Note: the PDK is modified. The flow below ran on IHP SG13G2 with a modified .lib file, in which the cells' delays, pin capacitances and power were randomly rescaled. The results are therefore not those of the original IHP SG13G2. The other PDK files (.lef, .gds, wire RC) are unchanged.

## config.mk

```make
export PLATFORM = ihp-sg13g2
export DESIGN_NAME = mem_image_loader
export DESIGN_NICKNAME = d
export VERILOG_FILES = /design/src/rtl/mem_loader_pkg.sv /design/src/rtl/mem_image_loader.sv
export SDC_FILE = /design/constraint.sdc
export NUM_CORES = 1
export LEC_CHECK = 0
export BUFFER_PORTS_ARGS = -buffer_cell sg13g2_buf_2
export CAP_MARGIN = 0
export CORE_MARGIN = 30
export CORE_UTILIZATION = 33
export DETAILED_ROUTE_END_ITERATION = 6
export LIB_FILES = /design/modified/sg13g2_stdcell_typ_1p20V_25C.lib
export PLACE_DENSITY = 0.53
export SLEW_MARGIN = 5
export SYNTH_ARGS = -nofsm -noshare
export SYNTH_HDL_FRONTEND = slang
export SYNTH_SLANG_ARGS = --single-unit
```

## constraint.sdc

```tcl
create_clock -name clk -period 2.4 [get_ports clk]
set_input_delay 0.12 -clock clk [delete_from_list [all_inputs] [get_ports clk]]
set_output_delay 0.12 -clock clk [all_outputs]
set_load 0.05 [all_outputs]
```

## src/rtl/mem_loader_pkg.sv

```systemverilog
// Shared types and helpers for the flash-to-RAM image loader.
package mem_loader_pkg;

  localparam int unsigned CHECKSUM_WIDTH = 32;
  // Widest word byte_swap can handle; loader words must not exceed this.
  localparam int unsigned MAX_DATA_WIDTH = 256;
  localparam int unsigned SWAP_IDX_WIDTH = $clog2(MAX_DATA_WIDTH);

  typedef enum logic [2:0] {
    S_IDLE,
    S_READ,
    S_WAIT_DATA,
    S_GAP,
    S_DONE,
    S_ERROR
  } loader_state_t;

  // Reverses the order of the lowest num_bytes bytes; upper bytes of the result are zero.
  function automatic logic [MAX_DATA_WIDTH-1:0] byte_swap(
    input logic [MAX_DATA_WIDTH-1:0] data,
    input int unsigned               num_bytes
  );
    logic [MAX_DATA_WIDTH-1:0] res;
    logic [SWAP_IDX_WIDTH-1:0] lo;
    logic [SWAP_IDX_WIDTH-1:0] hi;
    res = '0;
    for (int unsigned i = 0; i < MAX_DATA_WIDTH / 8; i++) begin
      if (i < num_bytes) begin
        lo = SWAP_IDX_WIDTH'(8 * i);
        hi = SWAP_IDX_WIDTH'(8 * (num_bytes - 1 - i));
        res[lo +: 8] = data[hi +: 8];
      end
    end
    return res;
  endfunction

endpackage

```

## src/rtl/mem_image_loader.sv

```systemverilog
// Copies a NUM_WORDS image from an Avalon-MM flash read port into on-chip RAM, one read in
// flight at a time, with optional byte swap, inter-word gap, read timeout and running checksum.
module mem_image_loader
  import mem_loader_pkg::*;
#(
  parameter int unsigned DATA_WIDTH       = 32,
  parameter int unsigned RAM_ADDR_WIDTH   = 14,
  parameter int unsigned FLASH_ADDR_WIDTH = 17,
  parameter int unsigned FLASH_BASE       = 0,
  parameter int unsigned NUM_WORDS        = 2 ** RAM_ADDR_WIDTH,
  parameter int unsigned GAP_CYCLES       = 4,
  parameter int unsigned BYTE_SWAP        = 1,
  parameter int unsigned TIMEOUT_CYCLES   = 255,
  parameter int unsigned AUTO_START       = 1
) (
  input  logic                        clk,
  input  logic                        reset_n,
  input  logic                        start,
  output logic [FLASH_ADDR_WIDTH-1:0] flash_addr,
  output logic                        flash_read,
  input  logic                        flash_waitrequest,
  input  logic [DATA_WIDTH-1:0]       flash_readdata,
  input  logic                        flash_readdatavalid,
  output logic                        ram_we,
  output logic [RAM_ADDR_WIDTH-1:0]   ram_addr,
  output logic [DATA_WIDTH-1:0]       ram_data,
  output logic                        busy,
  output logic                        done,
  output logic                        error,
  output logic [CHECKSUM_WIDTH-1:0]   checksum
);

  // One timer serves both the gap and the read timeout; they are never active together.
  localparam int unsigned TimerMax   = (TIMEOUT_CYCLES > GAP_CYCLES) ? TIMEOUT_CYCLES : GAP_CYCLES;
  localparam int unsigned TimerWidth = (TimerMax > 1) ? $clog2(TimerMax) : 1;

  localparam logic [TimerWidth-1:0]       TimeoutLast = TimerWidth'(TIMEOUT_CYCLES - 1);
  localparam logic [TimerWidth-1:0]       GapLast     = TimerWidth'(GAP_CYCLES - 1);
  localparam logic [RAM_ADDR_WIDTH-1:0]   LastWord    = RAM_ADDR_WIDTH'(NUM_WORDS - 1);
  localparam logic [FLASH_ADDR_WIDTH-1:0] BaseAddr    = FLASH_ADDR_WIDTH'(FLASH_BASE);

  loader_state_t               state_q;
  logic                        auto_q;
  logic [RAM_ADDR_WIDTH-1:0]   counter_q;
  logic [TimerWidth-1:0]       timer_q;
  logic [DATA_WIDTH-1:0]       wr_word;
  logic [FLASH_ADDR_WIDTH-1:0] next_flash_addr;

  always_comb begin
    wr_word = flash_readdata;
    if (BYTE_SWAP != 0) begin
      wr_word = DATA_WIDTH'(byte_swap(MAX_DATA_WIDTH'(flash_readdata), DATA_WIDTH / 8));
    end
  end

  assign next_flash_addr = BaseAddr + FLASH_ADDR_WIDTH'(counter_q) + FLASH_ADDR_WIDTH'(1);

  always_ff @(posedge clk or negedge reset_n) begin
    if (!reset_n) begin
      state_q    <= S_IDLE;
      auto_q     <= (AUTO_START != 0);
      counter_q  <= '0;
      timer_q    <= '0;
      flash_read <= 1'b0;
      flash_addr <= '0;
      ram_we     <= 1'b0;
      ram_addr   <= '0;
      ram_data   <= '0;
      busy       <= 1'b0;
      done       <= 1'b0;
      error      <= 1'b0;
      checksum   <= '0;
    end else begin
      ram_we <= 1'b0;
      case (state_q)
        S_IDLE, S_DONE, S_ERROR: begin
          if (start || (state_q == S_IDLE && auto_q)) begin
            state_q    <= S_READ;
            auto_q     <= 1'b0;
            counter_q  <= '0;
            checksum   <= '0;
            done       <= 1'b0;
            error      <= 1'b0;
            busy       <= 1'b1;
            flash_read <= 1'b1;
            flash_addr <= BaseAddr;
          end
        end
        S_READ: begin
          if (!flash_waitrequest) begin
            state_q    <= S_WAIT_DATA;
            flash_read <= 1'b0;
            timer_q    <= '0;
          end
        end
        S_WAIT_DATA: begin
          if (flash_readdatavalid) begin
            ram_we   <= 1'b1;
            ram_addr <= counter_q;
            ram_data <= wr_word;
            checksum <= checksum + CHECKSUM_WIDTH'(wr_word);
            // Terminal check before increment keeps the counter from wrapping on a full image.
            if (counter_q == LastWord) begin
              state_q <= S_DONE;
              busy    <= 1'b0;
              done    <= 1'b1;
            end else begin
              counter_q  <= counter_q + RAM_ADDR_WIDTH'(1);
              flash_addr <= next_flash_addr;
              timer_q    <= '0;
              if (GAP_CYCLES == 0) begin
                state_q    <= S_READ;
                flash_read <= 1'b1;
              end else begin
                state_q <= S_GAP;
              end
            end
          end else if (timer_q == TimeoutLast) begin
            state_q <= S_ERROR;
            busy    <= 1'b0;
            error   <= 1'b1;
          end else begin
            timer_q <= timer_q + TimerWidth'(1);
          end
        end
        S_GAP: begin
          if (timer_q == GapLast) begin
            state_q    <= S_READ;
            flash_read <= 1'b1;
          end else begin
            timer_q <= timer_q + TimerWidth'(1);
          end
        end
        default: state_q <= S_IDLE;
      endcase
    end
  end

endmodule

```

## ihp-sg13g2_excerpts/config.mk

```make
# From ihp-sg13g2/config.mk (excerpt)
# A value set with ?= is a default, which the design's own settings replace.
export DONT_USE_CELLS += \
sg13g2_lgcp_1 \
sg13g2_sighold \
sg13g2_slgcp_1 \
sg13g2_dfrbp_2
export MIN_ROUTING_LAYER    ?= Metal2
export MAX_ROUTING_LAYER    ?= Metal5
```

## ihp-sg13g2_excerpts/tech.lef

```lef
# From ihp-sg13g2/lef/sg13g2_tech.lef (excerpt)
LAYER Metal1
  TYPE ROUTING ;
  DIRECTION HORIZONTAL ;
  PITCH 0.42 ;
  WIDTH 0.16 ;
END Metal1
LAYER Metal2
  TYPE ROUTING ;
  DIRECTION VERTICAL ;
  PITCH 0.48 ;
  WIDTH 0.20 ;
END Metal2
LAYER Metal3
  TYPE ROUTING ;
  DIRECTION HORIZONTAL ;
  PITCH 0.42 ;
  WIDTH 0.20 ;
END Metal3
LAYER Metal4
  TYPE ROUTING ;
  DIRECTION VERTICAL ;
  PITCH 0.48 ;
  WIDTH 0.20 ;
END Metal4
LAYER Metal5
  TYPE ROUTING ;
  DIRECTION HORIZONTAL ;
  PITCH 0.42 ;
  WIDTH 0.20 ;
END Metal5
# From ihp-sg13g2/lef/sg13g2_stdcell.lef (excerpt)
SITE CoreSite
  CLASS CORE ;
  SIZE 0.48 BY 3.78 ;
END CoreSite
```

## ihp-sg13g2_excerpts/setRC.tcl

```tcl
# From ihp-sg13g2/setRC.tcl (excerpt)
# Resistance in kohm and capacitance in pF, per um of wire. Final timing uses extracted values instead.
set_layer_rc -layer Metal2 -resistance 2.53519E-03 -capacitance 1.69121E-04
set_layer_rc -layer Metal3 -resistance 1.54329E-03 -capacitance 1.82832E-04
set_layer_rc -layer Metal4 -resistance 6.31424E-04 -capacitance 1.66454E-04
set_layer_rc -layer Metal5 -resistance 6.84051E-04 -capacitance 8.57431E-05
set_wire_rc -signal -resistance 2.07259E-03 -capacitance 1.73072E-04
set_wire_rc -clock -resistance 2.48603E-03 -capacitance 1.44812E-04
```

## ihp-sg13g2_excerpts/modified/cells.lib

```liberty
/* Modified .lib (not the original IHP SG13G2 values) */
/* Excerpt of the modified library that the flow read. Cells: for some kinds of gate, the type with
   the most total area after synthesis (run 1). It also covers part of the worst setup path after
   synthesis (run 1). Delay tables are given for some arcs of that path, cut to the rows and columns
   near its slews and loads. Of an arc's conditions, only those that set its delay on the path are
   kept. The other tables are samples, cut to their first index points. Everything else is left out.
   */
/* /design/modified/sg13g2_stdcell_typ_1p20V_25C.lib (modified) */
library (sg13g2_stdcell_typ_1p20V_25C) {
  delay_model : table_lookup;
  capacitive_load_unit (1,pf);
  leakage_power_unit : "1pW";
  time_unit : "1ns";
  voltage_unit : "1V";
  nom_voltage : 1.2;
  power_lut_template (POWER_7x7ds1) {
    variable_1 : input_transition_time;
    variable_2 : total_output_net_capacitance;
  }
  lu_table_template (TIMING_DELAY_7x7ds1) {
    variable_1 : input_net_transition;
    variable_2 : total_output_net_capacitance;
  }
  power_lut_template (passive_POWER_7x1ds1) {
    variable_1 : input_transition_time;
  }
  cell (sg13g2_a21o_1) {
    area : 12.7008;
    pin (X) {
      direction : "output";
      function : "((A1*A2)+B1)";
      max_capacitance : 0.3;
      timing () {
        related_pin : "A1";
        timing_sense : positive_unate;
        timing_type : combinational;
        when : "!B1";
        cell_fall (TIMING_DELAY_7x7ds1) {
          index_1 ("0.0186, 0.0966");
          index_2 ("0.001, 0.0234, 0.039");
          values ( \
            "0.112278, 0.189917, 0.233482", \
            "0.148735, 0.227201, 0.27098" \
          );
        }
      }
    }
    pin (A1) {
      direction : "input";
      capacitance : 0.00260888;
    }
    pin (A2) {
      direction : "input";
      capacitance : 0.00269505;
    }
    pin (B1) {
      direction : "input";
      capacitance : 0.00252636;
    }
  }
  cell (sg13g2_a21oi_1) {
    area : 9.072;
    cell_leakage_power : 175.15;
    pin (Y) {
      direction : "output";
      function : "!((A1*A2)+B1)";
      max_capacitance : 0.3;
    }
    pin (A1) {
      direction : "input";
      capacitance : 0.00289336;
    }
    pin (A2) {
      direction : "input";
      capacitance : 0.00292751;
    }
    pin (B1) {
      direction : "input";
      capacitance : 0.00276316;
    }
  }
  cell (sg13g2_and2_1) {
    area : 9.072;
    cell_leakage_power : 198.158;
    pin (X) {
      direction : "output";
      function : "(A*B)";
      max_capacitance : 0.3;
      timing () {
        related_pin : "A";
        timing_sense : positive_unate;
        timing_type : combinational;
        cell_rise (TIMING_DELAY_7x7ds1) {
          index_1 ("0.0186, 0.0966");
          index_2 ("0.001, 0.0234, 0.039");
          values ( \
            "0.0762421, 0.155344, 0.205603", \
            "0.11326, 0.193482, 0.243653" \
          );
        }
      }
    }
    pin (A) {
      direction : "input";
      capacitance : 0.00348331;
    }
    pin (B) {
      direction : "input";
      capacitance : 0.00347448;
    }
  }
  cell (sg13g2_buf_1) {
    area : 7.2576;
    cell_leakage_power : 178.714;
    pin (X) {
      direction : "output";
      function : "A";
      max_capacitance : 0.3;
    }
    pin (A) {
      direction : "input";
      capacitance : 0.00233129;
    }
  }
  cell (sg13g2_buf_16) {
    area : 45.36;
    pin (X) {
      direction : "output";
      function : "A";
      max_capacitance : 4.8;
      timing () {
        related_pin : "A";
        timing_sense : positive_unate;
        timing_type : combinational;
        cell_rise (TIMING_DELAY_7x7ds1) {
          index_1 ("0.174, 0.3294");
          index_2 ("0.001, 0.3744");
          values ( \
            "0.125108, 0.20692", \
            "0.162744, 0.249069" \
          );
        }
      }
    }
    pin (A) {
      direction : "input";
      capacitance : 0.0175614;
    }
  }
  cell (sg13g2_dfrbpq_1) {
    area : 48.9888;
    cell_leakage_power : 525.831;
    pin (Q) {
      direction : "output";
      function : "IQ";
      max_capacitance : 0.3;
      timing () {
        related_pin : "CLK";
        timing_sense : non_unate;
        timing_type : rising_edge;
        cell_rise (TIMING_DELAY_7x7ds1) {
          index_1 ("0.0186, 0.0966, 0.174");
          index_2 ("0.0648, 0.108");
          values ( \
            "0.286231, 0.387841", \
            "0.318449, 0.420127", \
            "0.340146, 0.441793" \
          );
        }
      }
    }
    pin (CLK) {
      direction : "input";
      capacitance : 0.00312974;
      internal_power () {
        rise_power (passive_POWER_7x1ds1) {
          index_1 ("0.0186, 0.0966, 0.174");
          values ( \
            "0.00762229, 0.00735574, 0.00737396" \
          );
        }
      }
    }
    pin (D) {
      direction : "input";
      capacitance : 0.00160417;
    }
    pin (RESET_B) {
      direction : "input";
      capacitance : 0.00574793;
    }
    ff (IQ,IQN) {
      clear : "RESET_B'";
      clocked_on : "CLK";
      next_state : "D";
    }
  }
  cell (sg13g2_inv_1) {
    area : 5.4432;
    cell_leakage_power : 76.2339;
    pin (Y) {
      direction : "output";
      function : "!(A)";
      max_capacitance : 0.3;
      timing () {
        related_pin : "A";
        timing_sense : negative_unate;
        timing_type : combinational;
        cell_rise (TIMING_DELAY_7x7ds1) {
          index_1 ("0.0186, 0.0966");
          index_2 ("0.001, 0.0234, 0.039");
          values ( \
            "0.0220042, 0.0908397, 0.137107", \
            "0.0426217, 0.136296, 0.184406" \
          );
        }
      }
    }
    pin (A) {
      direction : "input";
      capacitance : 0.00272408;
    }
  }
  cell (sg13g2_mux2_1) {
    area : 18.144;
    cell_leakage_power : 278.363;
    pin (X) {
      direction : "output";
      function : "(!S*A0)+(S*A1)";
      max_capacitance : 0.3;
      timing () {
        related_pin : "A0";
        timing_sense : positive_unate;
        timing_type : combinational;
        cell_rise (TIMING_DELAY_7x7ds1) {
          index_1 ("0.0186, 0.0966");
          index_2 ("0.001, 0.0234, 0.039");
          values ( \
            "0.0948702, 0.179673, 0.232977", \
            "0.137516, 0.222718, 0.276138" \
          );
        }
      }
      internal_power () {
        related_pin : "S";
        rise_power (POWER_7x7ds1) {
          index_1 ("0.0186, 0.0966");
          index_2 ("0.001, 0.0234, 0.039");
          values ( \
            "0.0056276, 0.00586357, 0.00588062", \
            "0.00557097, 0.00579497, 0.00583118" \
          );
        }
      }
    }
    pin (A0) {
      direction : "input";
      capacitance : 0.00294738;
    }
    pin (A1) {
      direction : "input";
      capacitance : 0.00305769;
    }
    pin (S) {
      direction : "input";
      capacitance : 0.00535333;
    }
  }
  cell (sg13g2_nand2_1) {
    area : 7.2576;
    cell_leakage_power : 161.679;
    pin (Y) {
      direction : "output";
      function : "!(A*B)";
      max_capacitance : 0.3;
    }
    pin (A) {
      direction : "input";
      capacitance : 0.00357855;
    }
    pin (B) {
      direction : "input";
      capacitance : 0.00369287;
    }
  }
  cell (sg13g2_nand4_1) {
    area : 10.8864;
    pin (Y) {
      direction : "output";
      function : "!(A*B*C*D)";
      max_capacitance : 0.3;
      timing () {
        related_pin : "C";
        timing_sense : negative_unate;
        timing_type : combinational;
        cell_fall (TIMING_DELAY_7x7ds1) {
          index_1 ("0.0966, 0.174");
          index_2 ("0.001, 0.0234");
          values ( \
            "0.159357, 0.436395", \
            "0.1866, 0.476018" \
          );
        }
      }
    }
    pin (A) {
      direction : "input";
      capacitance : 0.00356008;
    }
    pin (B) {
      direction : "input";
      capacitance : 0.00373282;
    }
    pin (C) {
      direction : "input";
      capacitance : 0.00375605;
    }
    pin (D) {
      direction : "input";
      capacitance : 0.00371918;
    }
  }
  cell (sg13g2_nor2_1) {
    area : 7.2576;
    cell_leakage_power : 126.044;
    pin (Y) {
      direction : "output";
      function : "!(A+B)";
      max_capacitance : 0.3;
    }
    pin (A) {
      direction : "input";
      capacitance : 0.00352719;
    }
    pin (B) {
      direction : "input";
      capacitance : 0.00338611;
    }
  }
  cell (sg13g2_nor4_2) {
    area : 21.7728;
    pin (Y) {
      direction : "output";
      function : "!(A+B+C+D)";
      max_capacitance : 0.6;
      timing () {
        related_pin : "C";
        timing_sense : negative_unate;
        timing_type : combinational;
        cell_fall (TIMING_DELAY_7x7ds1) {
          index_1 ("0.174, 0.3294, 0.6408");
          index_2 ("0.001, 0.0468, 0.078");
          values ( \
            "0.0805125, 0.181748, 0.229443", \
            "0.104066, 0.242643, 0.302608", \
            "0.134108, 0.331042, 0.413567" \
          );
        }
      }
    }
    pin (A) {
      direction : "input";
      capacitance : 0.0066803;
    }
    pin (B) {
      direction : "input";
      capacitance : 0.00663191;
    }
    pin (C) {
      direction : "input";
      capacitance : 0.00657959;
    }
    pin (D) {
      direction : "input";
      capacitance : 0.00641941;
    }
  }
  cell (sg13g2_o21ai_1) {
    area : 9.072;
    cell_leakage_power : 187.427;
    pin (Y) {
      direction : "output";
      function : "!((A1+A2)*B1)";
      max_capacitance : 0.3;
      timing () {
        related_pin : "A2";
        timing_sense : negative_unate;
        timing_type : combinational;
        cell_rise (TIMING_DELAY_7x7ds1) {
          index_1 ("0.0186, 0.0966");
          index_2 ("0.001, 0.0234");
          values ( \
            "0.0602383, 0.222855", \
            "0.0905343, 0.259552" \
          );
        }
      }
      internal_power () {
        related_pin : "B1";
        rise_power (POWER_7x7ds1) {
          index_1 ("0.0186, 0.0966");
          index_2 ("0.001, 0.0234, 0.039");
          values ( \
            "0.00155353, 0.00202463, 0.00201764", \
            "0.00141284, 0.00180812, 0.00184387" \
          );
        }
      }
    }
    pin (A1) {
      direction : "input";
      capacitance : 0.00397843;
    }
    pin (A2) {
      direction : "input";
      capacitance : 0.00394191;
    }
    pin (B1) {
      direction : "input";
      capacitance : 0.00378736;
    }
  }
  cell (sg13g2_or2_1) {
    area : 9.072;
    cell_leakage_power : 135.576;
    pin (X) {
      direction : "output";
      function : "(A+B)";
      max_capacitance : 0.3;
    }
    pin (A) {
      direction : "input";
      capacitance : 0.00239469;
    }
    pin (B) {
      direction : "input";
      capacitance : 0.00222821;
    }
  }
  cell (sg13g2_or4_1) {
    area : 14.5152;
    pin (X) {
      direction : "output";
      function : "(A+B+C+D)";
      max_capacitance : 0.3;
      timing () {
        related_pin : "A";
        timing_sense : positive_unate;
        timing_type : combinational;
        cell_fall (TIMING_DELAY_7x7ds1) {
          index_1 ("0.0186, 0.0966, 0.174");
          index_2 ("0.001, 0.0234");
          values ( \
            "0.281351, 0.412671", \
            "0.32089, 0.452179", \
            "0.349412, 0.481646" \
          );
        }
      }
    }
    pin (A) {
      direction : "input";
      capacitance : 0.00251021;
    }
    pin (B) {
      direction : "input";
      capacitance : 0.00242224;
    }
    pin (C) {
      direction : "input";
      capacitance : 0.00239046;
    }
    pin (D) {
      direction : "input";
      capacitance : 0.00231082;
    }
  }
  cell (sg13g2_tielo) {
    area : 7.2576;
    cell_leakage_power : 75.7809;
    pin (L_LO) {
      direction : "output";
      function : "0";
    }
  }
  cell (sg13g2_xor2_1) {
    area : 14.5152;
    cell_leakage_power : 388.116;
    pin (X) {
      direction : "output";
      function : "(A^B)";
      max_capacitance : 0.3;
      timing () {
        related_pin : "B";
        timing_sense : positive_unate;
        timing_type : combinational;
        when : "!A";
        cell_rise (TIMING_DELAY_7x7ds1) {
          index_1 ("0.0186, 0.0966");
          index_2 ("0.001, 0.0234, 0.039");
          values ( \
            "0.104802, 0.284686, 0.409104", \
            "0.148646, 0.33157, 0.457043" \
          );
        }
      }
    }
    pin (A) {
      direction : "input";
      capacitance : 0.00700923;
    }
    pin (B) {
      direction : "input";
      capacitance : 0.00626544;
    }
  }
}
```

The following results are with the modified .lib, not the original.
# [Yosys cells after proc, flatten, opt, wreduce, memory -nomap -nowiden]
# Index checks and enable logic that the tools add are counted.
[op_classes] n_addsub=4 eq_ne=21 muxes=41 n_reduce_logical=17
[ops] op="$mux W32" count=2
[ops] op="$pmux W32 S2" count=1
[ops] op="$mux W17" count=3
[ops] op="$mux W14" count=3
[ops] op="$mux W8" count=5
[ops] op="$pmux W17 S2" count=1
[ops] op="$add A32 B32 Y32" count=1
[ops] op="$pmux W14 S2" count=1
[ops] op="$pmux W8 S3" count=1
[ops] op="$reduce_and A4 Y1" count=6
[ops] op="$mux W3" count=6
[ops] op="$ne A2 B2 Y1 const B" count=9
[ops] op="$add A14 B1 Y15 const B" count=1
[ops] op="$add A14 B1 Y14 const B" count=1
[ops] op="$eq A14 B14 Y1 const B" count=1
[ops] op="$mux W1" count=13
[ops] op="$ne A3 B3 Y1 const B" count=4
[ops] op="$pmux W3 S4" count=1
[ops] op="$add A8 B1 Y8 const B" count=1
[ops] op="$eq A8 B2 Y1 const B" count=1
[ops] op="$eq A8 B8 Y1 const B" count=1
[ops] op="$eq A3 B2 Y1 const B" count=2
[ops] op="$eq A3 B3 Y1 const B" count=2
[ops] op="$pmux W1 S2" count=3
[ops] op="11 further kinds" count=13
[totals] regBits=126 inputBits=37 output_inout_bits=100 elab_cells=96

# [Logic depth before layout (Yosys ltp)]
# Gate-level depths: netlist (run 1).
[logic_depth] word_depth=5 mapped_depth=15 depth_no_buf=12

# [Worst setup path after synthesis (run 1)]
# No wires, ideal clock.
[synth_timing] path_kind="reg2reg" startpoint="register checksum[18]" endpoint="register checksum[30]" setup_ns=0.108 arrival_time_ns=2.619 t_required_ns=2.292 slack_ns=-0.327 path_stages_with_launch=14 n_path_buf=1 period_less_slack_ns=2.727 cell_sequence="dfrbpq_1 buf_16 xor2_1 nand4_1 or3_1 or4_1 a221oi_1 nor4_2 a21o_1 o21ai_1 a21o_2 nand2_2 a221oi_1 o21ai_1"
[synth_between] elab_chain_len=3
[synth_rtl] item="start: declaration" line="mem_image_loader.sv:30" text="output logic [CHECKSUM_WIDTH-1:0] checksum"
[synth_rtl] item="start signal: assignment" line="mem_image_loader.sv:101" text="checksum <= checksum + CHECKSUM_WIDTH'(wr_word);"
[synth_rtl] item="$add A32 B32 Y32" line="mem_image_loader.sv:101"
[synth_rtl] item="$mux W32" line="mem_image_loader.sv:97" text="if (flash_readdatavalid) begin"
[synth_rtl] item="$pmux W32 S2" line="mem_image_loader.sv:75" text="case (state_q)"
# Every way passes these cells. The select of a mux whose other input is x is not followed.
# A chain may end at the register's enable or synchronous reset.

# [Final worst setup path (run 1)]
[layout_timing] startpoint="register checksum[18]" endpoint="register checksum[31]"
# Same word-level chain as after synthesis.

# [Cells and area after synthesis (run 1), for the excerpt's cell types]
[synth_cells_by_type] lib_cell="dfrbpq_1" count=110 total_area_um2=5388.8
[synth_cells_by_type] lib_cell="o21ai_1" count=86 total_area_um2=780.2
[synth_cells_by_type] lib_cell="mux2_1" count=36 total_area_um2=653.2
[synth_cells_by_type] lib_cell="nand2_1" count=75 total_area_um2=544.3
[synth_cells_by_type] lib_cell="nor2_1" count=72 total_area_um2=522.5
[synth_cells_by_type] lib_cell="a21oi_1" count=57 total_area_um2=517.1
[synth_cells_by_type] lib_cell="xor2_1" count=28 total_area_um2=406.4
[synth_cells_by_type] lib_cell="buf_1" count=47 total_area_um2=341.1
[synth_cells_by_type] lib_cell="a21o_1" count=25 total_area_um2=317.5
[synth_cells_by_type] lib_cell="inv_1" count=36 total_area_um2=196.0
[synth_cells_by_type] lib_cell="or2_1" count=16 total_area_um2=145.2
[synth_cells_by_type] lib_cell="and2_1" count=15 total_area_um2=136.1
[synth_cells_by_type] lib_cell="nand4_1" count=10 total_area_um2=108.9
[synth_cells_by_type] lib_cell="or4_1" count=5 total_area_um2=72.6
[synth_cells_by_type] lib_cell="buf_16" count=1 total_area_um2=45.4
[synth_cells_by_type] lib_cell="nor4_2" count=1 total_area_um2=21.8
[synth_cells_by_type] lib_cell="tielo" count=1 total_area_um2=7.3
[synth_cells_by_type] lib_cell="types not in the excerpt (23)" count=160 total_area_um2=1957.4
[synth_cells_by_type] lib_cell="total" count=781 total_area_um2=12161.5

# [Cell delays on the worst setup path before layout (run 1)]
# No wires, ideal clock.
[synth_launch] path_kind="reg2reg" launch_clk_at_ns=0.0000
[synth_arcs] lib_cell="dfrbpq_1" pins="CLK -> Q" edges="rise -> rise" in_slew_ns=0.0000 fanout=2 output_load_pF=0.0679 cell_delay_ns=0.2857 t_out_ns=0.2857
[synth_arcs] lib_cell="buf_16" pins="A -> X" edges="rise -> rise" in_slew_ns=0.2391 fanout=7 output_load_pF=0.0257 cell_delay_ns=0.1464 t_out_ns=0.4322
[synth_arcs] lib_cell="xor2_1" pins="B -> X" edges="rise -> rise" in_slew_ns=0.0329 fanout=2 output_load_pF=0.0078 cell_delay_ns=0.1672 t_out_ns=0.5994
[synth_arcs] lib_cell="nand4_1" pins="C -> Y" edges="rise -> fall" in_slew_ns=0.1289 fanout=2 output_load_pF=0.0046 cell_delay_ns=0.2167 t_out_ns=0.8161
[synth_arcs] lib_cell="or3_1" pins="B -> X" edges="fall -> fall" in_slew_ns=0.1513 fanout=3 output_load_pF=0.0084 cell_delay_ns=0.2966 t_out_ns=1.1127
[synth_arcs] lib_cell="or4_1" pins="A -> X" edges="fall -> fall" in_slew_ns=0.0784 fanout=1 output_load_pF=0.0027 cell_delay_ns=0.3214 t_out_ns=1.4341
[synth_arcs] lib_cell="a221oi_1" pins="C1 -> Y" edges="fall -> rise" in_slew_ns=0.0627 fanout=1 output_load_pF=0.0066 cell_delay_ns=0.1455 t_out_ns=1.5796
[synth_arcs] lib_cell="nor4_2" pins="C -> Y" edges="rise -> fall" in_slew_ns=0.1872 fanout=5 output_load_pF=0.0203 cell_delay_ns=0.1264 t_out_ns=1.7061
[synth_arcs] lib_cell="a21o_1" pins="A1 -> X" edges="fall -> fall" in_slew_ns=0.0850 fanout=2 output_load_pF=0.0066 cell_delay_ns=0.1629 t_out_ns=1.8690
[synth_arcs] lib_cell="o21ai_1" pins="A2 -> Y" edges="fall -> rise" in_slew_ns=0.0482 fanout=5 output_load_pF=0.0148 cell_delay_ns=0.1736 t_out_ns=2.0426
[synth_arcs] lib_cell="a21o_2" pins="A2 -> X" edges="rise -> rise" in_slew_ns=0.1916 fanout=2 output_load_pF=0.0105 cell_delay_ns=0.2082 t_out_ns=2.2508
[synth_arcs] lib_cell="nand2_2" pins="A -> Y" edges="rise -> fall" in_slew_ns=0.0522 fanout=3 output_load_pF=0.0144 cell_delay_ns=0.1045 t_out_ns=2.3552
[synth_arcs] lib_cell="a221oi_1" pins="A1 -> Y" edges="fall -> rise" in_slew_ns=0.1048 fanout=1 output_load_pF=0.0039 cell_delay_ns=0.1994 t_out_ns=2.5546
[synth_arcs] lib_cell="o21ai_1" pins="B1 -> Y" edges="rise -> fall" in_slew_ns=0.1482 fanout=1 output_load_pF=0.0016 cell_delay_ns=0.0641 t_out_ns=2.6187
[synth_capture] arrival_time_ns=2.6187 t_required_ns=2.2917 slack_ns=-0.3270

The following results are with the modified .lib, not the original.
==> results of run 1 <==
## metal layers
metal	track usage	up-vias	wire (µm)
Metal5	0	-	0
Metal3	0.0995	72	13100
Metal4	0.00221	0	506
Metal2	0.145	2651	15400
Metal1	-	3263	-
## worst max path at each step
| stage | from | to | slack (ns) | cells past startpoint |
|---|---|---|---|---|
| after floorplan | checksum[18] | checksum[30] | -0.13 | 13 |
| after global placement | flash_readdata[12] | checksum[30] | -0.10 | 13 |
| after detailed placement | flash_readdata[12] | checksum[31] | -0.17 | 13 |
| after CTS | checksum[20] | checksum[31] | -0.15 | 12 |
| after global routing | checksum[1] | checksum[23] | -0.39 | 18 |
| final | checksum[18] | checksum[31] | -0.19 | 12 |
## sequential cells by signal (all words and copies together) (netlist names)
name        count
auto_q          1
busy            1
checksum       32
counter_q      13
done            1
error           1
flash_addr      2
flash_read      1
ram_addr       14
ram_data       32
ram_we          1
state_q         3
timer_q         8
## cell usage in the layout (no fill, tap or decap), drive strengths merged, types with 12 or more instances in the layout
master	synthesis	routed
buf	68	333
dfrbpq	110	110
o21ai	86	86
nand2	78	78
nor2	74	74
a21oi	58	58
inv	38	38
mux2	36	36
xor2	28	28
a21o	27	27
xnor2	25	25
nand3	24	24
or2	19	19
and2	15	15
nor3	13	13
or3	12	12
## cells by family (layout without fill, tap and decap cells)
| group | count (synthesis) | count (layout) |
|---|---|---|
| flops | 110 | 110 |
| xor+xnor | 53 | 53 |
| buf+inv | 106 | 376 |
| mux | 36 | 36 |
| other cells | 1 | 2 |
| compound gates | 191 | 191 |
| simple gates | 284 | 284 |
## area by class of cell
| class | instances | area, µm² |
|---|---|---|
| Clock buffer | 32 | 873 |
| Fill cell | 2292 | 21200 |
| Timing Repair Buffer | 306 | 2590 |
| Sequential cell | 110 | 5410 |
| Inverter | 38 | 210 |
| Multi-Input combinational cell | 564 | 5920 |
| Tie cell | 2 | 14.5 |
## stage by stage
stage / instances / hold WS [ns] / TNS, ns / total power (µW) / instance area, µm²
2_1_floorplan: 782 / 0.202 / -0.279 / 4690 / 12200
3_3_place_gp: 989 / 0.247 / -0.501 / 5510 / 13800
3_5_place_dp: 989 / 0.249 / -0.809 / 5530 / 13800
4_1_cts: 1038 / 0.0134 / -0.543 / 6740 / 14800
5_1_grt: 1052 / 0.0221 / -3.85 / 7190 / 15000
6_report: 1052 / 0.0430 / -0.858 / 6720 / 15000
## synth_stat cells, drive strengths merged (15+ instances only)
| master | n |
|---|---|
| nand2 | 78 |
| o21ai | 86 |
| or2 | 19 |
| inv | 38 |
| dfrbpq | 110 |
| a21oi | 58 |
| nand3 | 24 |
| xor2 | 28 |
| mux2 | 36 |
| buf | 68 |
| and2 | 15 |
| xnor2 | 25 |
| a21o | 27 |
| nor2 | 74 |
## what timing repair did
action                                 4_1_cts  5_1_grt
setup buffers                               18       12
cloned                                       0        0
endpoints found under the hold margin        1        4
pin swaps                                   19       30
setup endpoints to repair                    8       23
resized for setup                            7       16
hold buffers                                 1        4
## worst max-delay path, delay by kind of cell (launching register included)
kind	cells	cell delay, ns
AND/OR/NAND/NOR	5	1.14
multiplexers	1	0.19
AO/OA/AOI/OAI	5	0.81
XOR/XNOR	1	0.18
flip-flops	1	0.16
## power groups by stage
| stage | combinational [µW] | clock, µW | sequential, µW |
|---|---|---|---|
| finish | 3010 | 1150 | 2560 |
| global route | 3320 | 1250 | 2620 |
| CTS | 2990 | 1180 | 2570 |
| detailed placement | 2950 | 0 | 2580 |
| global placement | 2930 | 0 | 2580 |
| floorplan | 1350 | 0 | 3350 |
==> reports/metrics.yaml, run 1 <==
finalNetCount: 1076
grt_overflow_total: 0
cts_tree: "done"
nWellTaps: 0
cts-root-buf: "buf_8"
cpMostUsedCell: "o21ai_1"
finalClockSkew_ns: 0.0254
core_um2: 36200
final-hold-violation-count: 0
arrival_ns: 2.80
antenna_left: 0
min_from: "flash_readdata[16]"
die_area_um2: 63500
hpwl_um: 23200
min_period_ns: 2.59
ys_top_cells_by_area: "dfrbpq_1 (44%), o21ai_1 (6.4%), mux2_1 (5.4%)"
htreeDepth: 4
fp.dieW_um: 252
finalSetupViolCount: 9
synth_seq_cells: 110
synth_top_area_share: 0.443
violations: "fanout limit, setup timing"
synth.distinct_cells: 40
drv_slew: 0
slew_headroom: 0.840
timing.final.ws_setup_ns: -0.193
synth_xor_area_frac: 0.0633
cp_slowest_cell: "or3_1"
whs_endpoint: "ram_data[8]"
p_sw_frac: 0.462
status: "finished, violations left"
grt_max_degree: 17
num_io_pins: 137
clockBufferDepth: 2
ir_drop_mv: 5.27
rsz0062_at_grt: "true"
drive_above_1_share: 0.202
portBuffers: 134
synth_top_area_cell: "dfrbpq_1"
switchingPower_uw: 3100
numCtsBuffers: 17
fp.dieH_um: 252
area_growth_pct: 23.4
num_antenna_cells: 0
syn_inst: 781
required_ns: 2.61
antenna_found_initial: 0
netlist_area_um2: 12200
leakagePower_uw: 1.86
yosysSeqAreaShare: 0.443
clkSinkCount: 110
end_kind: "flop"
path_class: "reg -> reg"
comb_power_share: 0.448
grt_pass1_wl_um: 43300
routed_wl_um: 29000
cp_cell_sequence: "xor2_1, nand4_1, or3_1, or4_1, a221oi_1, nor4_2, a21o_1, o21ai_1, a21o_2, nand2_2, mux2_1, o21ai_1"
wire_per_inst_um: 27.6
critPathLaunchType: "flop"
drtIter0Drc: 238
r2r_slack_ns: -0.19
drv_fanout: 1
synth_area_per_cell_um2: 15.6
period_share: 1.08
ys_warn_count: 1
yosys.area_share.simple: 0.206
vias: 5986
max_freq_ghz: 0.386
drt_pass1_iterations: 4
r2r-start: "checksum[18]"
pwr-share-seq: 0.381
rr_worst_depth: 12
initial_core_util: 0.336
synth-compound-area-share: 0.157
max_stage_delay_ns: 0.35
synth_comb_area_leader: "simple AND/OR/NAND/NOR gates"
path_clk_slew_ns: 0.04
grt_pass1_vias: 6413
grt_usage: 0.0604
core.rowCount: 50
ys.flop_type: "dfrbpq_1"
worst-path-max-fanout: 4
worstMarginPinSlew_ns: 0.402
internal-power_uw: 3610
r2r_end: "checksum[31]"
dpl_worst_slack_ns: -0.169
p_clk_frac: 0.171
drc: 0
drv_cap: 0
clock_latency_ns: 0.34
vias_per_cell: 5.69
synth.area.mux_share: 0.0537
hold_depth: 2
min_path_type: "in -> reg"
power.density_nw_per_um2: 448
gp_congestion: 0.525
utilization: 0.415
Note: power is estimated with default switching activity, not from simulation.
==> run 2: changes to the inputs <==
--- a/config.mk
+++ b/config.mk
@@ -5,13 +5,14 @@
 export SDC_FILE = /design/constraint.sdc
 export NUM_CORES = 1
 export LEC_CHECK = 0
+export ABC_AREA = 1
 export BUFFER_PORTS_ARGS = -buffer_cell sg13g2_buf_2
 export CAP_MARGIN = 0
 export CORE_MARGIN = 30
 export CORE_UTILIZATION = 33
 export DETAILED_ROUTE_END_ITERATION = 6
 export LIB_FILES = /design/modified/sg13g2_stdcell_typ_1p20V_25C.lib
-export PLACE_DENSITY = 0.53
+export PLACE_DENSITY = 0.54
 export SLEW_MARGIN = 5
 export SYNTH_ARGS = -nofsm -noshare
 export SYNTH_HDL_FRONTEND = slang
The following results are with the modified .lib, not the original.
==> run 2 against run 1 <==
- the flow still finishes with violations (fanout limit, setup timing)
- fmax decreased by 7.9%
- critical path depth increased by 23
- sequential share of layout area is 0.31 points higher
- global-route usage is 0.27 points higher
- hold slack got worse by 0.019 ns
- first-iteration DRC count is 9.7% lower
- largest power group is now sequential cells
==> reports/metrics.yaml, run 2 <==
status: "finished, violations left"  # unchanged
violations: "fanout limit, setup timing"  # unchanged
routed_wl_um: 27300  # was 29000 µm
yosysSeqAreaShare: 0.488  # was 0.443
fp.dieH_um: 243  # was 252 µm
clkSinkCount: 110  # unchanged
synth_top_area_cell: "dfrbpq_1"  # unchanged
fp.dieW_um: 243  # was 252 µm
worst-path-max-fanout: 3  # was 4
fin_cells: 1140  # was 1052
max_stage_delay_ns: 0.17  # was 0.35 ns
drv_slew: 0  # unchanged
hpwl_um: 21300  # was 23200 µm
vias: 5942  # was 5986
final_cell_mix: "buf_1 (184), nor2_1 (159), inv_1 (153), buf_2 (143), dfrbpq_1 (104)"  # was buf_1 (161), buf_2 (150), dfrbpq_1 (101), o21ai_1 (86), nand2_1 (72)
drt_pass1_iterations: 4  # unchanged
synth.distinct_cells: 32  # was 40
period_share: 1.17  # was 1.08
worst-path-stages: 35  # was 12
core_um2: 33100  # was 36200 µm²
worstMarginPinSlew_ns: 0.328  # was 0.402 ns
fillers: 2068  # was 2292
netlist_area_um2: 11000  # was 12200 µm²
path_clk_slew_ns: 0.03  # was 0.04 ns
core.rowCount: 48  # was 50
hold_depth: 3  # was 2
drive_above_1_share: 0.234  # was 0.202
r2r_slack_ns: -0.42  # was -0.19 ns
rr_worst_depth: 35  # was 12
synth_area_per_cell_um2: 14.0  # was 15.6 µm²
path_delay_family: "simple AND/OR/NAND/NOR gates"  # unchanged
vias_per_cell: 5.21  # was 5.69
timing.final.ws_setup_ns: -0.415  # was -0.193 ns
path_class: "reg -> reg"  # unchanged
placed_cell_area_um2: 13100  # was 13800 µm²
cts_tree: "done"  # unchanged
clockBufferDepth: 2  # unchanged
grt_usage: 0.0631  # was 0.0604
drc: 0  # unchanged
synth_seq_cells: 110  # unchanged
initial_core_util: 0.334  # was 0.336
power_uw: 3540  # was 6720 µW
utilization: 0.449  # was 0.415
reg_top3: "checksum: 32 flops, ram_data: 32 flops, ram_addr: 14 flops"  # unchanged
antenna_found_initial: 0  # unchanged
required_ns: 2.62  # was 2.61 ns
cpMostUsedCell: "nor2b_2"  # was o21ai_1
finalNetCount: 1164  # was 1076
multiInputGateArea_um2: 4700  # was 5920 µm²
finalSetupViolCount: 13  # was 9
cp_slowest_cell: "nor2b_2"  # was or3_1
slew_headroom: 0.869  # was 0.840
syn_inst: 788  # was 781
cts-root-buf: "buf_8"  # unchanged
drv_cap: 0  # unchanged
clock_latency_ns: 0.33  # was 0.34 ns
portBuffers: 134  # unchanged
nWellTaps: 0  # unchanged
numCtsBuffers: 17  # unchanged
end_kind: "flop"  # unchanged
leakagePower_uw: 1.62  # was 1.86 µW
grt_pass1_vias: 6428  # was 6413
place_inst: 1031  # was 989
max_freq_ghz: 0.355  # was 0.386 GHz
crit_buf_inv: 1  # was 0
gp_congestion: 0.540  # was 0.525
critPathLaunchType: "flop"  # unchanged
yosysMostFrequentCell: "nor2_1"  # was dfrbpq_1
finalClockSkew_ns: 0.00237  # was 0.0254 ns
antenna_left: 0  # unchanged
final-seq-area_um2: 5400  # was 5410 µm²
grt_pass1_wl_um: 42300  # was 43300 µm
ys_warn_count: 1  # unchanged
grt_overflow_total: 0  # unchanged
die_area_um2: 59000  # was 63500 µm²
ys_top_cells_by_area: "dfrbpq_1 (49%), nor2_1 (11%), inv_1 (7.9%)"  # was dfrbpq_1 (44%), o21ai_1 (6.4%), mux2_1 (5.4%)
num_io_pins: 137  # unchanged
final-hold-violation-count: 0  # unchanged
drv_fanout: 1  # unchanged
ir_drop_mv: 4.58  # was 5.27 mV
num_antenna_cells: 0  # unchanged
design_area_um2: 14900  # was 15000 µm²
min_period_ns: 2.82  # was 2.59 ns
power.density_nw_per_um2: 238  # was 448 nW/µm²
wire_per_inst_um: 24.0  # was 27.6 µm
htreeDepth: 4  # unchanged
rsz0062_at_grt: "true"  # unchanged
arrival_ns: 3.03  # was 2.80 ns
drtIter0Drc: 215  # was 238
area_growth_pct: 34.5  # was 23.4%
final_common_cell: "buf_1"  # unchanged
ys.flop_type: "dfrbpq_1"  # unchanged
synth_top_area_share: 0.488  # was 0.443
synthTopCellsByCount: "nor2_1 (172), inv_1 (161), dfrbpq_1 (110)"  # was dfrbpq_1 (110), o21ai_1 (86), nand2_1 (75)
grt_max_degree: 17  # unchanged
min_path_type: "in -> reg"  # unchanged
==> run 2: cell types whose count changed in the layout (fill, tap and decap cells not counted), sizes merged, moves of 34 or more <==
cell,change
inv,+126
nor2,+102
nor2b,+56
nand2,-55
o21ai,-40
a21oi,+34
==> run 2: path summary, 6_finish.rpt <==
check | start | end
min | flash_readdata[3] | ram_data[27]
max | checksum[2] | checksum[30]
max reg2reg | checksum[2] | checksum[30]
min reg2reg | flash_addr[14] | flash_addr[14]
max in group asynchronous | reset_n | ram_data[9]
min in group asynchronous | reset_n | counter_q[8]
==> run 2: layer usage <==
metal	global-route usage	vias to the layer above	wire length (µm)
Metal5	0	-	0
Metal4	0.000370	0	418
Metal3	0.106	82	12800
Metal2	0.151	2612	14100
Metal1	-	3248	-
==> run 2: power by group <==
part	switching, µW	internal (µW)
registers	39.2	1750
clock network	597	546
logic	426	182
==> run 2: cell families (layout without fill, tap and decap cells) <==
group / after synthesis / in the layout / synth area share
AOI/OAI and AO/OA: 170 / 170 / 0.148
other: 1 / 2 / 0.000657
muxes: 11 / 11 / 0.0181
buffers and inverters: 183 / 534 / 0.0943
xor gates and xnor gates: 5 / 5 / 0.00657
DFF: 110 / 110 / 0.488
and+or+nand+nor: 308 / 308 / 0.245
==> run 2: cell type report <==
type | count | share of cell area
clock buffers | 32 | 0.0587
multi-input cells | 494 | 0.316
flip-flops and latches | 110 | 0.363
tie cells | 2 | 0.000977
inverters | 164 | 0.0621
repair buffers | 338 | 0.198
==> run 2: what timing repair did <==
action	4_1_cts	5_1_grt
endpoints found under the hold margin	19	1
endpoints found under the setup margin	10	32
gates resized for setup	5	27
setup buffers	89	16
hold buffers	19	1
pin swaps	9	24
==> run 2: through the flow <==
stage	setup TNS (ns)	hold WS, ns	worst slack (ns)
6_report	-3.24	0.0238	-0.415
3_3_place_gp	-1.56	0.245	-0.323
2_1_floorplan	-1.94	0.202	-0.397
4_1_cts	-2.70	0.00543	-0.334
3_5_place_dp	-1.98	0.245	-0.388
5_1_grt	-7.81	0.00213	-0.665
==> run 2: worst reg2reg max path: cells and delay by family (launching register included) <==
kind	cells	stage delay, ns
AOI/OAI and AO/OA	1	0.09
buffers and inverters	1	0.09
DFF	1	0.16
and+or+nand+nor	33	2.35
==> run 3: changes to the inputs <==
--- a/config.mk
+++ b/config.mk
@@ -12,7 +12,7 @@
 export CORE_UTILIZATION = 33
 export DETAILED_ROUTE_END_ITERATION = 6
 export LIB_FILES = /design/modified/sg13g2_stdcell_typ_1p20V_25C.lib
-export PLACE_DENSITY = 0.54
+export PLACE_DENSITY = 0.52
 export SLEW_MARGIN = 5
 export SYNTH_ARGS = -nofsm -noshare
 export SYNTH_HDL_FRONTEND = slang
==> constraint.sdc (replaced) <==
create_clock -name clk -period 3 [get_ports clk]
set_input_delay 0.15 -clock clk [delete_from_list [all_inputs] [get_ports clk]]
set_output_delay 0.15 -clock clk [all_outputs]
set_load 0.05 [all_outputs]
The following results are with the modified .lib, not the original.
==> run 3 against run 2 <==
- the run ends with fanout limit unresolved
- clock power shrank 25%
- first-iteration DRC count down 49%
- final area fell by 9.1%
- critical path type unchanged
- sequential power down 20%
- critical path depth is 1 lower
==> reports/metrics.yaml, run 3 (same netlist as run 2, synthesis figures left out) <==
path_class: "reg -> reg"  # unchanged
hold_ws_ns: 0.0289  # was 0.0238 ns
required_ns: 3.23  # was 2.62 ns
finalSetupViolCount: 0  # was 13
final_cell_mix: "nor2_1 (167), inv_1 (160), buf_2 (134), dfrbpq_1 (106), a21oi_1 (91)"  # was buf_1 (184), nor2_1 (159), inv_1 (153), buf_2 (143), dfrbpq_1 (104)
finalClockSkew_ns: 0.00397  # was 0.00237 ns
final_common_cell: "nor2_1"  # was buf_1
crit_buf_inv: 0  # was 1
utilization: 0.408  # was 0.449
clock_latency_ns: 0.33  # about the same
worst-path-max-fanout: 4  # was 3
status: "finished, violations left"  # unchanged
reg_top3: "checksum: 32 flops, ram_data: 32 flops, ram_addr: 14 flops"  # unchanged
switchingPower_uw: 801  # was 1060 µW
critPathLaunchType: "flop"  # unchanged
power.density_nw_per_um2: 202  # was 238 nW/µm²
grt_pass1_vias: 5624  # was 6428
numCtsBuffers: 17  # unchanged
drv_fanout: 1  # unchanged
grt_usage: 0.0570  # was 0.0631
pwr-share-seq: 0.526  # was 0.505
min_from: "flash_readdata[18]"  # was flash_readdata[3]
cts_tree: "done"  # unchanged
multiInputGateArea_um2: 4650  # was 4700 µm²
p_clk_frac: 0.314  # was 0.323
r2r_slack_ns: 0.14  # was -0.42 ns
drc: 0  # unchanged
fp.dieW_um: 243  # unchanged
p_sw_frac: 0.294  # was 0.300
grt_pass1_wl_um: 37700  # was 42300 µm
antenna_found_initial: 0  # unchanged
internal-power_uw: 1920  # was 2480 µW
drtIter0Drc: 110  # was 215
portBuffers: 134  # unchanged
clkSinkCount: 110  # unchanged
drive_above_1_share: 0.233  # was 0.234
area_growth_pct: 22.2  # was 34.5%
min_period_ns: 2.86  # was 2.82 ns
leakagePower_uw: 1.70  # was 1.62 µW
hpwl_um: 20700  # was 21300 µm
final-hold-violation-count: 0  # unchanged
drt_pass1_iterations: 5  # was 4
antenna_left: 0  # unchanged
whs_endpoint: "ram_data[10]"  # was ram_data[27]
max_freq_ghz: 0.350  # was 0.355 GHz
wire_per_inst_um: 25.4  # was 24.0 µm
vias: 5335  # was 5942
fp.dieH_um: 243  # unchanged
ir_drop_mv: 1.77  # was 4.58 mV
hold_depth: 3  # unchanged
initial_core_util: 0.334  # unchanged
final-seq-area_um2: 5400  # about the same
num_antenna_cells: 0  # unchanged
nWellTaps: 0  # unchanged
core.rowCount: 48  # unchanged
slew_headroom: 0.882  # was 0.869
num_io_pins: 137  # unchanged
gp_congestion: 0.539  # was 0.540
period_share: 0.952  # was 1.17
grt_overflow_total: 0  # unchanged
drv_cap: 0  # unchanged
path_delay_family: "simple AND/OR/NAND/NOR gates"  # unchanged
cp_slowest_cell: "dfrbpq_2"  # was nor2b_2
worstMarginPinSlew_ns: 0.297  # was 0.328 ns
die_area_um2: 59000  # unchanged
max_stage_delay_ns: 0.17  # about the same
path_clk_slew_ns: 0.03  # about the same
min_path_type: "in -> reg"  # unchanged
r2r-start: "checksum[2]"  # unchanged
core_um2: 33100  # unchanged
arrival_ns: 3.08  # was 3.03 ns
violations: "fanout limit"  # was fanout limit, setup timing
comb_power_share: 0.160  # was 0.172
finalNetCount: 1036  # was 1164
rsz0062_at_grt: "true"  # unchanged
htreeDepth: 4  # unchanged
clockBufferDepth: 2  # unchanged
fillers: 2131  # was 2068
drv_slew: 0  # unchanged
rr_worst_depth: 34  # was 35
vias_per_cell: 5.34  # was 5.21
cpMostUsedCell: "nor2b_2"  # unchanged
cts-root-buf: "buf_8"  # unchanged
grt_max_degree: 17  # unchanged
end_kind: "flop"  # unchanged
routed_wl_um: 25300  # was 27300 µm
r2r_end: "checksum[30]"  # unchanged
## run 3: cell types whose count changed in the layout (fill, tap and decap cells not counted), moves of 2 or more
cell	delta
buf_1	-109
buf_2	-9
buf_4	-3
buf_8	-3
dfrbpq_1	+2
dfrbpq_2	-2
dlygate4sd3_1	-19
inv_1	+7
inv_2	-4
nor2_1	+8
nor2_2	-8
nor3_1	+3
nor3_2	-3
## run 3: repair_timing
action                                  in CTS  in global routing
hold buffers                                 1                  0
gates resized for setup                      0                 18
endpoints found under the hold margin        1                  0
setup buffers                                0                 23
endpoints found under the setup margin       0                 10
## run 3: worst max path at each step
| stage | to | start | cells past startpoint |
|---|---|---|---|
| final | checksum[30] | checksum[2] | 34 |
| after global placement | checksum[30] | flash_readdata[24] | 36 |
| after detailed placement | checksum[30] | flash_readdata[24] | 36 |
| after global routing | checksum[30] | checksum[2] | 34 |
| after CTS | checksum[30] | checksum[0] | 35 |
| after floorplan | checksum[31] | checksum[2] | 34 |
## run 3: area by class of cell
cell class	instances	area share
multi-input combinational	494	0.344
tie	2	0.00107
timing repair buffer	210	0.132
inverter	164	0.0674
clock buffer	17	0.0555
sequential	110	0.400
clock inverter	2	0.000806
## run 3: through the flow
step           setup slack (ns)  instance area, µm²  std cells  power [µW]  TNS (ns)
5_1_grt                  -0.110               13500        999        2860    -0.342
3_3_place_gp             0.0460               12500        956        1880         0
2_1_floorplan             0.111               11100        789        1750         0
6_report                  0.144               13500        999        2730         0
3_5_place_dp            -0.0418               12500        956        1880   -0.0503
4_1_cts                  0.0160               13300        976        2750         0
## run 3: metal layers
layer	GRT usage	wire length, µm
Metal2	0.126	12800
Metal4	0	107
Metal3	0.104	12400
Metal5	0	0
## run 3: worst min-delay path: cells and delay by family
kind | cells | cell delay, ns
AO/OA/AOI/OAI | 1 | 0.06
buffers and inverters | 2 | 0.11
## run 3: power groups by stage
| stage | Sequential, µW | Clock [µW] | Combinational, µW |
|---|---|---|---|
| 2_1_floorplan | 1560 | 0 | 191 |
| 3_3_place_gp | 1440 | 0 | 432 |
| 3_5_place_dp | 1450 | 0 | 432 |
| 4_1_cts | 1430 | 885 | 434 |
| 5_1_grt | 1440 | 932 | 482 |
| 6_report | 1430 | 857 | 437 |
